==> config.mk <==
export PLATFORM = asap7
export DESIGN_NAME = fetch_prefetch_queue
export DESIGN_NICKNAME = d
export VERILOG_FILES = /design/src/rtl/mips_fetch_pkg.sv /design/src/rtl/sync_fifo.sv /design/src/rtl/fetch_prefetch_queue.sv
export SDC_FILE = /design/constraint.sdc
export NUM_CORES = 1
export LEC_CHECK = 0
export BUFFER_PORTS_ARGS = -buffer_cell BUFx2_ASAP7_75t_R
export CORE_UTILIZATION = 45
export CORNER = TC
export DETAILED_ROUTE_END_ITERATION = 8
export SETUP_SLACK_MARGIN = 15.0
export SYNTH_ARGS = -nofsm -noshare
export SYNTH_HDL_FRONTEND = slang
export SYNTH_SLANG_ARGS = --single-unit
==> constraint.sdc <==
# times in ps, capacitances in fF
create_clock -name clk -period 659 [get_ports clk]
set_input_delay 32.95 -clock clk [delete_from_list [all_inputs] [get_ports clk]]
set_output_delay 32.95 -clock clk [all_outputs]
set_load 2 [all_outputs]
==> src/rtl/mips_fetch_pkg.sv <==
// Shared types and defaults for the MIPS fetch front end.
// Entries pair an instruction with the address of its successor.
package mips_fetch_pkg;
  localparam int XLEN = 32;
  localparam logic [XLEN-1:0] NOP_INSTR        = 32'h0000_0000;
  localparam logic [XLEN-1:0] DEFAULT_RESET_PC = 32'h0000_0000;

  typedef struct packed {
    logic [XLEN-1:0] instr;
    logic [XLEN-1:0] pc_plus4;
  } fetch_entry_t;
endpackage

==> src/rtl/sync_fifo.sv <==
// Single-clock FIFO, head readable combinationally; clear empties it in one cycle.
// Push while full is accepted only when a pop happens in the same cycle.
module sync_fifo #(
  parameter int WIDTH = 8,
  parameter int DEPTH = 4,
  localparam int AW = (DEPTH > 1) ? $clog2(DEPTH) : 1,
  localparam int CW = $clog2(DEPTH + 1)
) (
  input  logic             clk,
  input  logic             rst,
  input  logic             i_push,
  input  logic [WIDTH-1:0] i_dat,
  input  logic             i_pop,
  input  logic             i_clear,
  output logic [WIDTH-1:0] o_dat,
  output logic             o_full,
  output logic             o_empty,
  output logic [CW-1:0]    o_count
);
  logic [WIDTH-1:0] r_mem [DEPTH];
  logic [AW-1:0]    r_wr_ptr;
  logic [AW-1:0]    r_rd_ptr;
  logic [CW-1:0]    r_count;
  logic             w_push;
  logic             w_pop;

  function automatic logic [AW-1:0] f_next(input logic [AW-1:0] p);
    return (p == AW'(DEPTH - 1)) ? '0 : p + 1'b1;
  endfunction

  assign o_full  = (r_count == CW'(DEPTH));
  assign o_empty = (r_count == '0);
  assign o_count = r_count;
  assign o_dat   = r_mem[r_rd_ptr];
  assign w_pop   = i_pop & ~o_empty;
  assign w_push  = i_push & (~o_full | w_pop);

  always_ff @(posedge clk or negedge rst) begin
    if (!rst) begin
      r_wr_ptr <= '0;
      r_rd_ptr <= '0;
      r_count  <= '0;
    end else if (i_clear) begin
      r_wr_ptr <= '0;
      r_rd_ptr <= '0;
      r_count  <= '0;
    end else begin
      if (w_push) r_wr_ptr <= f_next(r_wr_ptr);
      if (w_pop)  r_rd_ptr <= f_next(r_rd_ptr);
      r_count <= r_count + CW'(w_push) - CW'(w_pop);
    end
  end

  always_ff @(posedge clk) begin
    if (w_push && !i_clear) r_mem[r_wr_ptr] <= i_dat;
  end
endmodule

==> src/rtl/fetch_prefetch_queue.sv <==
// Fetch PC owner and prefetch buffer between instruction memory and IF/ID.
// Issue is credit-limited so every in-flight response already has a queue slot.
module fetch_prefetch_queue
  import mips_fetch_pkg::*;
#(
  parameter int              DEPTH    = 4,
  parameter int              MAX_OUT  = 2,
  parameter logic [XLEN-1:0] RESET_PC = DEFAULT_RESET_PC
) (
  input  logic            clk,
  input  logic            rst,
  input  logic            stall,
  input  logic            redirect,
  input  logic [XLEN-1:0] redirect_pc,
  output logic            imem_req,
  output logic [XLEN-1:0] imem_addr,
  input  logic            imem_gnt,
  input  logic            imem_rvalid,
  input  logic [XLEN-1:0] imem_rdata,
  output logic            out_valid,
  output logic [XLEN-1:0] out_instr,
  output logic [XLEN-1:0] out_pc_plus4
);
  localparam int QCW = $clog2(DEPTH + 1);
  localparam int OW  = $clog2(MAX_OUT + 1);

  logic [XLEN-1:0] r_fetch_pc;
  logic [OW-1:0]   r_drop_cnt;

  logic            w_grant, w_resp, w_q_push, w_q_pop;
  logic            w_q_full, w_q_empty, w_tag_full, w_tag_empty;
  logic [QCW-1:0]  w_q_count;
  logic [OW-1:0]   w_tag_count;
  logic [XLEN-1:0] w_tag_dat;
  logic [31:0]     w_used;
  fetch_entry_t    w_q_in, w_q_head;
  logic            w_unused_ok;

  // Outstanding requests are exactly the tags still waiting for a response.
  assign w_used   = 32'(w_q_count) + 32'(w_tag_count) - 32'(r_drop_cnt);
  assign imem_req = rst & ~redirect & ~w_tag_full & (w_used < 32'(DEPTH));
  assign imem_addr = r_fetch_pc;
  assign w_grant  = imem_req & imem_gnt;
  assign w_resp   = imem_rvalid & ~w_tag_empty;

  assign w_q_push = w_resp & (r_drop_cnt == '0) & ~redirect;
  assign w_q_pop  = out_valid & ~stall & ~redirect;
  assign w_q_in   = '{instr: imem_rdata, pc_plus4: w_tag_dat + 32'd4};

  assign out_valid    = ~w_q_empty;
  assign out_instr    = out_valid ? w_q_head.instr : NOP_INSTR;
  assign out_pc_plus4 = out_valid ? w_q_head.pc_plus4 : '0;
  assign w_unused_ok  = &{1'b0, redirect_pc[1:0]};

  sync_fifo #(.WIDTH($bits(fetch_entry_t)), .DEPTH(DEPTH)) u_entry_q (
    .clk     (clk),
    .rst     (rst),
    .i_push  (w_q_push),
    .i_dat   (w_q_in),
    .i_pop   (w_q_pop),
    .i_clear (redirect),
    .o_dat   (w_q_head),
    .o_full  (w_q_full),
    .o_empty (w_q_empty),
    .o_count (w_q_count)
  );

  sync_fifo #(.WIDTH(XLEN), .DEPTH(MAX_OUT)) u_tag_q (
    .clk     (clk),
    .rst     (rst),
    .i_push  (w_grant),
    .i_dat   (r_fetch_pc),
    .i_pop   (w_resp),
    .i_clear (1'b0),
    .o_dat   (w_tag_dat),
    .o_full  (w_tag_full),
    .o_empty (w_tag_empty),
    .o_count (w_tag_count)
  );

  always_ff @(posedge clk or negedge rst) begin
    if (!rst) begin
      r_fetch_pc <= RESET_PC;
      r_drop_cnt <= '0;
    end else if (redirect) begin
      r_fetch_pc <= {redirect_pc[XLEN-1:2], 2'b00};
      r_drop_cnt <= w_tag_count - OW'(w_resp);
    end else begin
      if (w_grant) r_fetch_pc <= r_fetch_pc + 32'd4;
      if (w_resp && r_drop_cnt != '0) r_drop_cnt <= r_drop_cnt - 1'b1;
    end
  end

  a_no_orphan_resp: assert property (@(posedge clk) disable iff (!rst) !(imem_rvalid && w_tag_empty));
  a_no_overflow:    assert property (@(posedge clk) disable iff (!rst) !(w_q_push && w_q_full && !w_q_pop));
endmodule

==> impl_results.md, run 1 <==
- Status: completed
- Root buf cell: BUFx8
- Synth Register Bits: 351
- Die height: around 26 um
- Hold Slack: between 3 and 4 ps
- Fillers: between 2,000 and 3,000
- Clock transition at path regs: ~19 ps
- Sequential share of the synthesized area: 0.426
- Setup TNS: 0 ps
- WP data required: roughly 630 ps
- Minimum clock period: roughly 520 ps
- Wire length on M4: around 400 um
- Vias per std cell: 7.24
- Post-CTS Setup Bufs: 0
- Period utilization: 0.794
- Initial Utilization: 0.457
- Top cells by area, synth: DFFHQNx1 36%, NAND2x1 10%, OA21x2 9.5%, AO21x1 7.5%, DFFASRHQNx1 6.5%
- Multi-input combinational cell area: between 100 and 150 um^2
- Min-delay worst type: input pin to flip-flop
- Fmax: around 1900 MHz
- Drt wl/cell: around 2.1 um
- Worst skew pair latency: between 90 and 100 ps
- Register area: ~110 um^2
- Max Root-Sink Buffers: 3
- Global-route wire length before repair: about 8100 um
- Reg2reg path depth: 10
- Rel. slew slack: 0.219
- Design area: 284 um^2
- Tot Pwr: 2.77 mW
- Layout Skew: approximately 10 ps
- M3 Wirelength: ~2400 um
- Final Hold Fails: 0
- Tot GR Track Use: 0.0942
- Die X-Extent: approximately 26 um
- Worst setup margin: roughly 140 ps
- DRT antenna net count: 0
- Mean Syn Cell Area: ~0.13 um^2
- Hold Path Stages: 4
- Synthesized instance count: slightly below 2,000
- Distinct cell type count after synthesis: 41
- Final setup fails: 0
- Placed cell area: about 260 um^2
- Worst-margin pin slew: about 250 ps
- Yosys top cell area share: 0.360
- Crit. End Element: output pin
- Fin. max-slew vios: 0
- Half-perimeter wire length after placement: 3230 um
- Post-Synthesis Cell Area: ~250 um^2
- WL M2: 2310 um
- GR Overflow Total: 0
- Leak Pwr: between 200 and 300 nW
- RSZ-0062 raised after global routing: no
- Setup CP Type: flip-flop to output pin
- Commonest non-fill, non-tap cell in the layout: BUFx2
- Row count: 86
- Final nets: between 2,000 and 2,500
- Pin count of the biggest net entering global routing: approximately 130
- Top Ports: about 170
- Yosys top cell by area: DFFHQNx1
- Clk sink count: 351
- Dpl ws: around 160 ps
- CTS tree: done
- Power Dens Cells: roughly 10000 nW/um^2
- Fraction of layout cells with a size suffix above 1: 0.433
- Highest-count cells in the layout ignoring fill and taps: 361 x BUFx2, 308 x DFFHQNx1, 291 x NAND2x1
- Vias in the first global route: around 16,000
- Maxcap violations: 0
- Synth warn: 1
- H-tree Lvls: 1
- Top FF cell, synth: DFFHQNx1
- DRT Wirelength: around 5200 um
- DRC viols: 0
- Antenna Cells: 0
- Largest fanout on the critical path: approximately 130
- Critical Path AT: between 400 and 500 ps
- Fraction of registers with async set/reset: 0.123
- Die ar.: about 650 um^2
- TritonCTS buffer count: 20
- Port bufs: 161
- Initial DRC Count: 327
- Core Area: between 500 and 600 um^2
- Gpl congestion: approximately 0.54
- DRT Pass-1 Iters: 4
- Vias after detailed routing: 17,709
- Area grow syn2layout: 13.9%
- CP Launch Type: flip-flop
- Peak VDD IR: about 3000 uV
## flip-flops by register name (all words and copies together) (netlist names)
signal	cells
u_tag_q.o_count	2
u_tag_q.r_rd_ptr	1
r_drop_cnt	2
u_entry_q.o_count	3
u_tag_q.r_mem	60
u_entry_q.r_mem	248
u_entry_q.r_wr_ptr	2
u_tag_q.r_wr_ptr	1
imem_addr	30
u_entry_q.r_rd_ptr	2
## final timing paths
| check | startpoint | end | slack [ps] |
|---|---|---|---|
| worst max-delay path | u_entry_q.r_rd_ptr[0]$_DFFE_PN0P_ | out_instr[19] | 135 |
| worst min-delay path | redirect_pc[22] | imem_addr[22]$_DFFE_PN0P_ | 3 |
| worst max register to register | u_tag_q.o_count[1]$_DFF_PN0_ | u_tag_q.r_mem[1][18]$_DFFE_PP_ | 138 |
| worst min register to register | u_tag_q.r_mem[0][24]$_DFFE_PP_ | u_tag_q.r_mem[0][24]$_DFFE_PP_ | 64 |
| max in group asynchronous | rst | imem_addr[18]$_DFFE_PN0P_ | 607 |
| min in group asynchronous | rst | u_tag_q.o_count[0]$_DFF_PN0_ | 5 |
## timing repair
item                                   CTS  global route
gates resized for setup                  0             0
endpoints found under the hold margin  207             3
hold buffers                           195             2
## per-layer routing
layer | vias to the layer above | GRT usage | part of all wire
M1 | 7044 | - | -
M2 | 9780 | 0.243 | 0.45
M7 | - | 0 | 0
M5 | 0 | 0.0126 | 0.018
M4 | 102 | 0.0202 | 0.078
M6 | 0 | 0 | 0
M3 | 783 | 0.184 | 0.46
## worst max-delay path, stage by stage (launching register included)
cell,delay (ps)
DFFASRHQNx1,135
BUFx24,73
NAND2x1,44
OA211x2,34
OA21x2,23
BUFx2,21
## through the flow
| step | instances | util |
|---|---|---|
| floorplan | 1991 | - |
| global placement | 2213 | 0.478 |
| detailed placement | 2213 | 0.478 |
| CTS | 2444 | 0.520 |
| global route | 2446 | 0.520 |
| finish | 2446 | 0.520 |
## cells by family (layout without fill, tap and decap cells)
family          count (synthesis)  count (layout)  synth area share
buf+inv                       320             603            0.0742
fa+ha+maj                       2               2           0.00164
flops                         351             351             0.426
other cells                     2              47          0.000351
compound gates                614             614             0.251
simple gates                  619             619             0.222
xor+xnor                       38              38            0.0245
## Yosys cell counts, types with 30 or more instances
master	instances
NAND2x1	291
AO21x1	214
DFFASRHQNx1	43
BUFx2	130
DFFHQNx1	308
OR2x2	30
OA21x2	232
OR3x1	31
OA211x2	131
AND2x2	118
INVx1	177
NOR2x1	85
## layout make-up
| cell class | instances | share of cell area |
|---|---|---|
| multi-input cells | 1273 | 0.439 |
| flip-flops and latches | 351 | 0.374 |
| repair buffers | 388 | 0.104 |
| clock buffers | 33 | 0.0296 |
| inverters | 179 | 0.0278 |
| well taps | 172 | 0.0177 |
| tie cells | 47 | 0.00724 |
| clock inverters | 3 | 0.000873 |
## power breakdown
part / leakage, nW / total [mW] / switching, mW / internal (mW)
clock network: 13.2 / 0.488 / 0.220 / 0.267
logic: 177 / 1.24 / 0.581 / 0.661
registers: 75.0 / 1.05 / 0.129 / 0.916
total: 265 / 2.77 / 0.930 / 1.84
Power figures use the tool's default switching activity.
==> run 2, diff against run 1 <==
Settings changed: ABC_AREA set to 1, PLACE_DENSITY set to 0.67.
Clock period 659 ps to 450 ps, I/O delays scaled along.
==> run 2 against run 1 <==
Effect of this change:
- final cell count up 2.0%
- core utilization up 0.65 points
- first-iteration DRC count up 11%
- clock power up 37%
- synthesized cell count down 1.3%
- combinational power up 58%
- clock skew down 0.63 ps
- count of clock-buffer cells in the layout down 2
- sequential cell count unchanged
- via count up 1.5%
- cell area up 3.4%
- routed wire length up 5.5%
==> impl_results.md, run 2 <==
- Simple-gate share of the synthesized area: 0.207 (was 0.222)
- Final Hold Fails: 0 (unchanged)
- Power Dens Cells: 14,300 nW/um^2 (was 9780 nW/um^2)
- GR Overflow Total: 0 (unchanged)
- Initial Utilization: 0.456 (was 0.457)
- Largest fanout on the critical path: 125 (was 128)
- Most flop-heavy register: u_entry_q.r_mem (unchanged)
- Wire length on M4: 464 um (was 401 um)
- Port bufs: 161 (unchanged)
- Reg2reg path depth: 10 (unchanged)
- H-tree Lvls: 1 (unchanged)
- Max Root-Sink Buffers: 3 (unchanged)
- Count leader, synth: AO21x1 (was DFFHQNx1)
- Minimum clock period: between 400 and 500 ps
- Flop-to-flop setup slack: 31 ps (was 138 ps)
- Area grow syn2layout: 15.5% (was 13.9%)
- Leak Pwr: 256 nW (was 265 nW)
- Yosys top cell area share: 0.354 (was 0.360)
- Global-route wire length before repair: 8680 um (was 8110 um)
- Max FFs per register: 248 (unchanged)
- Compound-cell area share of the yosys netlist: 0.292 (was 0.251)
- Die height: 25.8 um (was 25.5 um)
- DRC viols: 0 (unchanged)
- Top cells by count, synth: 430 x AO21x1, 308 x DFFHQNx1, 195 x NOR2x1, 164 x AOI21x1, 150 x NAND2x1 (was 308 x DFFHQNx1, 291 x NAND2x1, 232 x OA21x2, 214 x AO21x1, 177 x INVx1)
- Initial DRC Count: 362 (was 327)
- Final Non-Filler Cells: 2,494 (was 2,446)
- Highest-count cells in the layout ignoring fill and taps: 430 x AO21x1, 415 x BUFx2, 308 x DFFHQNx1 (was 361 x BUFx2, 308 x DFFHQNx1, 291 x NAND2x1)
- Clk sink count: 351 (unchanged)
- Gpl congestion: 0.547 (was 0.536)
- Commonest non-fill, non-tap cell in the layout: AO21x1 (was BUFx2)
- Fraction of registers with async set/reset: 0.123 (unchanged)
- M3 Wirelength: 2740 um (was 2370 um)
- Top Ports: 168 (unchanged)
- Worst skew pair latency: 91 ps (about the same)
- Largest family of logic cells by synthesized area: compound AO/OA/AOI/OAI gates (unchanged)
- DRT Wirelength: 5460 um (was 5170 um)
- Drt wl/cell: 2.19 um (was 2.11 um)
- Worst-margin pin slew: 298 ps (was 250 ps)
- Setup CP Type: flip-flop to output pin (unchanged)
- Critical Path AT: 414 ps (was 491 ps)
- Peak VDD IR: 7120 uV (was 3020 uV)
- Row count: 87 (was 86)
- Layout Skew: 9.37 ps (was 10.0 ps)
- Crit Reg-Reg Startpoint: u_tag_q.o_count[0]$_DFF_PN0_ (was u_tag_q.o_count[1]$_DFF_PN0_)
- Rel. slew slack: 0.0674 (was 0.219)
- Synth Register Bits: 351 (unchanged)
- Vias in the first global route: 17,054 (was 16,135)
- Post-Synthesis Cell Area: 254 um^2 (was 249 um^2)
- Register area: 106 um^2 (unchanged)
- Fillers: 2,752 (was 2,878)
- TritonCTS buffer count: 20 (unchanged)
- DRT Pass-1 Iters: 4 (unchanged)
- Hold Slack: 4.93 ps (was 3.16 ps)
- Adder-cell area share of the yosys netlist: 0.00161 (was 0.00164)
- CP Launch Type: flip-flop (unchanged)
- Fmax: ~2300 MHz
- Clock transition at path regs: 18 ps (was 19 ps)
- Distinct cell type count after synthesis: 39 (was 41)
- Die X-Extent: 25.8 um (was 25.5 um)
- Period utilization: 0.970
- Core Util, Final: 0.527 (was 0.520)
- WP data required: 428 ps (was 626 ps)
- Area share of xor/xnor cells in the synthesized design: 0.0247 (was 0.0245)
- DRT antenna net count: 0 (unchanged)
- Yosys top cell by area: DFFHQNx1 (unchanged)
- Synthesized instance count: 1,920 (was 1,946)
- Top FF cell, synth: DFFHQNx1 (unchanged)
- Root buf cell: BUFx8 (unchanged)
- Final nets: 2,378 (was 2,332)
- Placed instance count: 2,203 (was 2,213)
- Crit. End Element: output pin (unchanged)
- Maxcap violations: 0 (unchanged)
- Synth warn: 1 (unchanged)
- Final setup fails: 0 (unchanged)
- Die ar.: 664 um^2 (was 652 um^2)
- Antenna Cells: 0 (unchanged)
- Mean Syn Cell Area: 0.132 um^2 (was 0.128 um^2)
- Top cells by area, synth: DFFHQNx1 35%, AO21x1 15%, AOI21x1 7.5%, NOR2x1 6.7%, DFFASRHQNx1 6.4% (was DFFHQNx1 36%, NAND2x1 10%, OA21x2 9.5%, AO21x1 7.5%, DFFASRHQNx1 6.5%)
- Highest routing layer actually used: M5 (unchanged)
- WL M2: 2150 um (was 2310 um)
- RSZ-0062 raised after global routing: no (unchanged)
- Setup TNS: 0 ps (unchanged)
- Tot GR Track Use: 0.0984 (was 0.0942)
- Critical R2R Capture: u_entry_q.r_mem[3][57]$_DFFE_PP_ (was u_tag_q.r_mem[1][18]$_DFFE_PP_)
- Half-perimeter wire length after placement: 3470 um (was 3230 um)
- Min-delay worst type: input pin to asynchronous set/reset pin (was input pin to flip-flop)
- Pin count of the biggest net entering global routing: 126 (was 129)
- Sequential share of the synthesized area: 0.418 (was 0.426)
- Fraction of layout cells with a size suffix above 1: 0.300 (was 0.433)
- CTS tree: done (unchanged)
- Status: completed (unchanged)
- Fin. max-slew vios: 0 (unchanged)
- Vias after detailed routing: 17,976 (was 17,709)
- Core Area: 557 um^2 (was 545 um^2)
- Vias per std cell: 7.21 (was 7.24)
- Multi-input combinational cell area: 133 um^2 (was 125 um^2)
run 2: cell count changes after synthesis, sizes merged, moves of 18 or more:
cell and delta:
INV -88, AO21 +216, OAI21 +117, NOR2 +117
NAND2 -131, OR3 -25, AO32 -18, OA211 -131
OA21 -221, OR2 -24, AOI21 +163
run 2: routing by layer:
| metal | vias up | track usage |
|---|---|---|
| M7 | - | 0 |
| M6 | 0 | 0 |
| M5 | 0 | 0.0126 |
| M4 | 104 | 0.0208 |
| M3 | 893 | 0.208 |
| M2 | 9880 | 0.235 |
| M1 | 7099 | - |
run 2: report_power, final:
part	total (mW)	internal, mW	switching (mW)
logic	1.96	0.857	1.11
registers	1.56	1.37	0.183
clock network	0.670	0.350	0.320
total	4.19	2.58	1.61
run 2: per-stage QoR:
step | area, um^2 | total power, mW | worst slack, ps
after floorplan | 256 | 3.15 | 66.6
after global placement | 267 | 3.47 | 49.0
after detailed placement | 267 | 3.49 | 43.9
after CTS | 293 | 4.21 | 31.6
after global routing | 293 | 4.35 | 16.5
final | 293 | 4.19 | 13.7
run 2: kinds of logic (layout without fill, tap and decap cells):
family                   count (synthesis)  after routing
XOR/XNOR                                39             39
other                                    2             47
flip-flops                             351            351
AO/OA/AOI/OAI                          741            741
adder cells (fa/ha/maj)                  2              2
AND/OR/NAND/NOR                        562            562
buffers and inverters                  223            578
run 2: layout make-up:
| type | count | area share |
|---|---|---|
| flip-flops and latches | 351 | 0.362 |
| clock inverters | 5 | 0.00104 |
| clock buffers | 31 | 0.0258 |
| repair buffers | 451 | 0.118 |
| multi-input cells | 1344 | 0.455 |
| well taps | 174 | 0.0173 |
| inverters | 91 | 0.0143 |
| tie cells | 47 | 0.00701 |
run 2: timing repair:
action | CTS | global route
endpoints found under the hold margin | 212 | 1
setup buffers | 0 | 4
resized for setup | 0 | 2
endpoints found under the setup margin | 0 | 9
hold buffers | 250 | 1
run 2: critical path, cell delays in order (launching register included):
cell and delay (ps):
DFFASRHQNx1 72, BUFx6f 43, AO21x1 53, AO21x1 25
AOI21x1 15, BUFx2 32
run 2: how the worst max path moves through the flow:
stage / from / to / slack (ps)
after floorplan: u_entry_q.o_count[1]$_DFF_PN0_ / imem_addr[18]$_DFFE_PN0P_ / 67
after global placement: u_entry_q.o_count[1]$_DFF_PN0_ / u_tag_q.r_mem[1][15]$_DFFE_PP_ / 49
after detailed placement: u_entry_q.o_count[1]$_DFF_PN0_ / u_tag_q.r_mem[1][17]$_DFFE_PP_ / 44
after CTS: u_entry_q.o_count[1]$_DFF_PN0_ / imem_addr[31]$_DFFE_PN0P_ / 32
after global routing: u_entry_q.r_rd_ptr[0]$_DFFE_PN0P_ / out_instr[24] / 17
final: u_entry_q.r_rd_ptr[0]$_DFFE_PN0P_ / out_instr[28] / 14
==> run 3, diff against run 2 <==
Settings changed: CELL_PAD_IN_SITES_DETAIL_PLACEMENT set to 1, CELL_PAD_IN_SITES_GLOBAL_PLACEMENT set to 1, CORE_UTILIZATION 45 to 44, MAX_ROUTING_LAYER set to M5, PLACE_DENSITY 0.67 to unset, PLACE_DENSITY_LB_ADDON set to 0.1.
==> run 3 against run 2 <==
Effect of this change:
- sequential power hardly changed
- critical path depth up 5
- via count is 0.21% lower
- routed wire length up 9.6%
- power increased by 1.6%
- final cell count hardly changed
- sequential cell count did not move
==> impl_results.md, run 3 (synthesized netlist as in run 2, its figures left out) <==
- GR Overflow Total: 0 (unchanged)
- Final Non-Filler Cells: 2,492 (was 2,494)
- Final setup fails: 0 (unchanged)
- Port bufs: 161 (unchanged)
- H-tree Lvls: 1 (unchanged)
- Clock transition at path regs: 21 ps (was 18 ps)
- DRT Pass-1 Iters: 4 (unchanged)
- Slowest-stage cell, CP: DFFASRHQNx1 (unchanged)
- Design area: 294 um^2 (was 293 um^2)
- Area grow syn2layout: 15.8% (was 15.5%)
- Antenna Cells: 0 (unchanged)
- Sequential power share: 0.365 (was 0.371)
- Clk sink count: 351 (unchanged)
- Initial DRC Count: 277 (was 362)
- Highest-count cells in the layout ignoring fill and taps: 430 x AO21x1, 412 x BUFx2, 308 x DFFHQNx1 (was 430 x AO21x1, 415 x BUFx2, 308 x DFFHQNx1)
- Final Hold Fails: 0 (unchanged)
- Setup TNS: 0 ps (unchanged)
- Crit. End Element: flip-flop (was output pin)
- Crit-path cells: INVx1 -> FAx1 -> OA21x2 -> XNOR2x2 -> NOR2x2 -> NAND2x2 -> NOR2x1 -> BUFx24 -> NAND2x1 -> OAI21x1 (was BUFx6f -> AO21x1 -> AO21x1 -> AOI21x1 -> BUFx2)
- Rel. slew slack: 0.237 (was 0.0674)
- Vias per std cell: 7.20 (was 7.21)
- Power Dens Cells: 14,500 nW/um^2 (was 14,300 nW/um^2)
- Most flop-heavy register: u_entry_q.r_mem (unchanged)
- Net Switching: 1.64 mW (was 1.61 mW)
- Vias in the first global route: 18,080 (was 17,054)
- Die ar.: 678 um^2 (was 664 um^2)
- DRT antenna net count: 0 (unchanged)
- Core Area: 570 um^2 (was 557 um^2)
- WP data required: 528 ps (was 428 ps)
- Peak VDD IR: 7000 uV (was 7120 uV)
- Initial Utilization: 0.446 (was 0.456)
- DRC viols: 0 (unchanged)
- Drt wl/cell: 2.40 um (was 2.19 um)
- Max FFs per register: 248 (unchanged)
- Clk network pwr share: 0.168 (was 0.160)
- Gpl congestion: 0.597 (was 0.547)
- Largest fanout on the critical path: 60 (was 125)
- Setup CP Type: flip-flop to flip-flop (was flip-flop to output pin)
- Global-route wire length before repair: 9380 um (was 8680 um)
- TritonCTS buffer count: 21 (was 20)
- Max Root-Sink Buffers: 3 (unchanged)
- CTS tree: done (unchanged)
- CP Launch Type: flip-flop (unchanged)
- Fin. max-slew vios: 0 (unchanged)
- Fillers: 3,879 (was 2,752)
- Top Ports: 168 (unchanged)
- Placed cell area: 267 um^2 (about the same)
- Tot GR Track Use: 0.138 (was 0.0984)
- Critical Path AT: 499 ps (was 414 ps)
- Worst-margin pin slew: 244 ps (was 298 ps)
- Power share of the combinational group: 0.467 (was 0.469)
- Vias after detailed routing: 17,939 (was 17,976)
- Fmax: 2370 MHz (was 2290 MHz)
- Pin count of the biggest net entering global routing: 126 (unchanged)
- Sw Share: 0.386 (was 0.384)
- RSZ-0062 raised after global routing: no (unchanged)
- Leak Pwr: 257 nW (was 256 nW)
- Worst path max stage delay: 66 ps (was 72 ps)
- Fraction of layout cells with a size suffix above 1: 0.300 (about the same)
- Die height: 26.0 um (was 25.8 um)
- Min-delay worst type: input pin to flip-flop (was input pin to asynchronous set/reset pin)
- Status: completed (unchanged)
- Row count: 88 (was 87)
- Internal: 2.61 mW (was 2.58 mW)
- Placed instance count: 2,206 (was 2,203)
- DRT Wirelength: 5980 um (was 5460 um)
- Period utilization: 0.937 (was 0.970)
- Final nets: 2,374 (was 2,378)
- Minimum clock period: 421 ps (was 436 ps)
- Die X-Extent: 26.0 um (was 25.8 um)
- Commonest non-fill, non-tap cell in the layout: AO21x1 (unchanged)
- Post-CTS Setup Bufs: 0 (unchanged)
- Worst skew pair latency: 93 ps (was 91 ps)
- Layout Skew: 10.3 ps (was 9.37 ps)
- Root buf cell: BUFx8 (unchanged)
- Half-perimeter wire length after placement: 3780 um (was 3470 um)
- Hold Slack: 4.76 ps (was 4.93 ps)
- Maxcap violations: 0 (unchanged)
- Core Util, Final: 0.517 (was 0.527)
==> run 3: worst paths after layout <==
check                                               start                                 to  slack (ps)  depth (start not counted)
max                        u_entry_q.o_count[1]$_DFF_PN0_     u_tag_q.r_mem[1][17]$_DFFE_PP_          29                         10
min                                        imem_rdata[16]   u_entry_q.r_mem[1][48]$_DFFE_PP_           5                          5
max reg2reg                u_entry_q.o_count[1]$_DFF_PN0_     u_tag_q.r_mem[1][17]$_DFFE_PP_          29                         10
min reg2reg                u_tag_q.r_mem[1][31]$_DFFE_PP_     u_tag_q.r_mem[1][31]$_DFFE_PP_          51                          1
max in group asynchronous                             rst  u_entry_q.r_wr_ptr[0]$_DFFE_PN0P_         396                          4
min in group asynchronous                             rst           imem_addr[7]$_DFFE_PN0P_           6                          4
==> run 3: through the flow <==
stage	setup slack, ps	power (mW)
after floorplan	66.6	3.15
after global placement	41.8	3.49
after detailed placement	36.7	3.51
after CTS	18.3	4.28
after global routing	15.8	4.42
final	28.5	4.26
==> run 3: timing repair <==
action | in CTS | in global routing
hold buffers | 249 | 0
endpoints found under the hold margin | 213 | 0
resized for setup | 0 | 5
setup endpoints to repair | 0 | 56
==> run 3: critical path, delay by kind of cell (launching register included) <==
| kind | cells | cell delay, ps |
|---|---|---|
| DFF | 1 | 66 |
| AOI/OAI and AO/OA | 2 | 45 |
| buffers and inverters | 2 | 66 |
| and+or+nand+nor | 4 | 101 |
| adders and majority gates | 1 | 58 |
| xor gates and xnor gates | 1 | 31 |
==> run 3: power by group through the flow <==
stage               Sequential (mW)  Combinational (mW)  Clock (mW)
floorplan                      1.57                1.58           0
global placement               1.58                1.91           0
detailed placement             1.59                1.93           0
CTS                            1.56                2.00       0.726
global route                   1.57                2.10       0.750
finish                         1.55                1.99       0.716
==> run 3: area by class of cell <==
| cell class | instances | area [um^2] | area share |
|---|---|---|---|
| sequential | 351 | 106 | 0.361 |
| timing repair buffer | 446 | 34.6 | 0.117 |
| tie | 47 | 2.06 | 0.00699 |
| tap | 176 | 5.13 | 0.0174 |
| clock buffer | 31 | 8.05 | 0.0273 |
| clock inverter | 6 | 0.685 | 0.00233 |
| multi-input combinational | 1344 | 134 | 0.454 |
| inverter | 91 | 4.18 | 0.0142 |
==> run 3: per-layer routing <==
layer  GRT usage  wire [um]  part of all wire
M7             -          0                 0
M6             -          0                 0
M5        0.0160        122             0.020
M4        0.0146        311             0.052
M3         0.238       3100              0.52
M2         0.242       2440              0.41
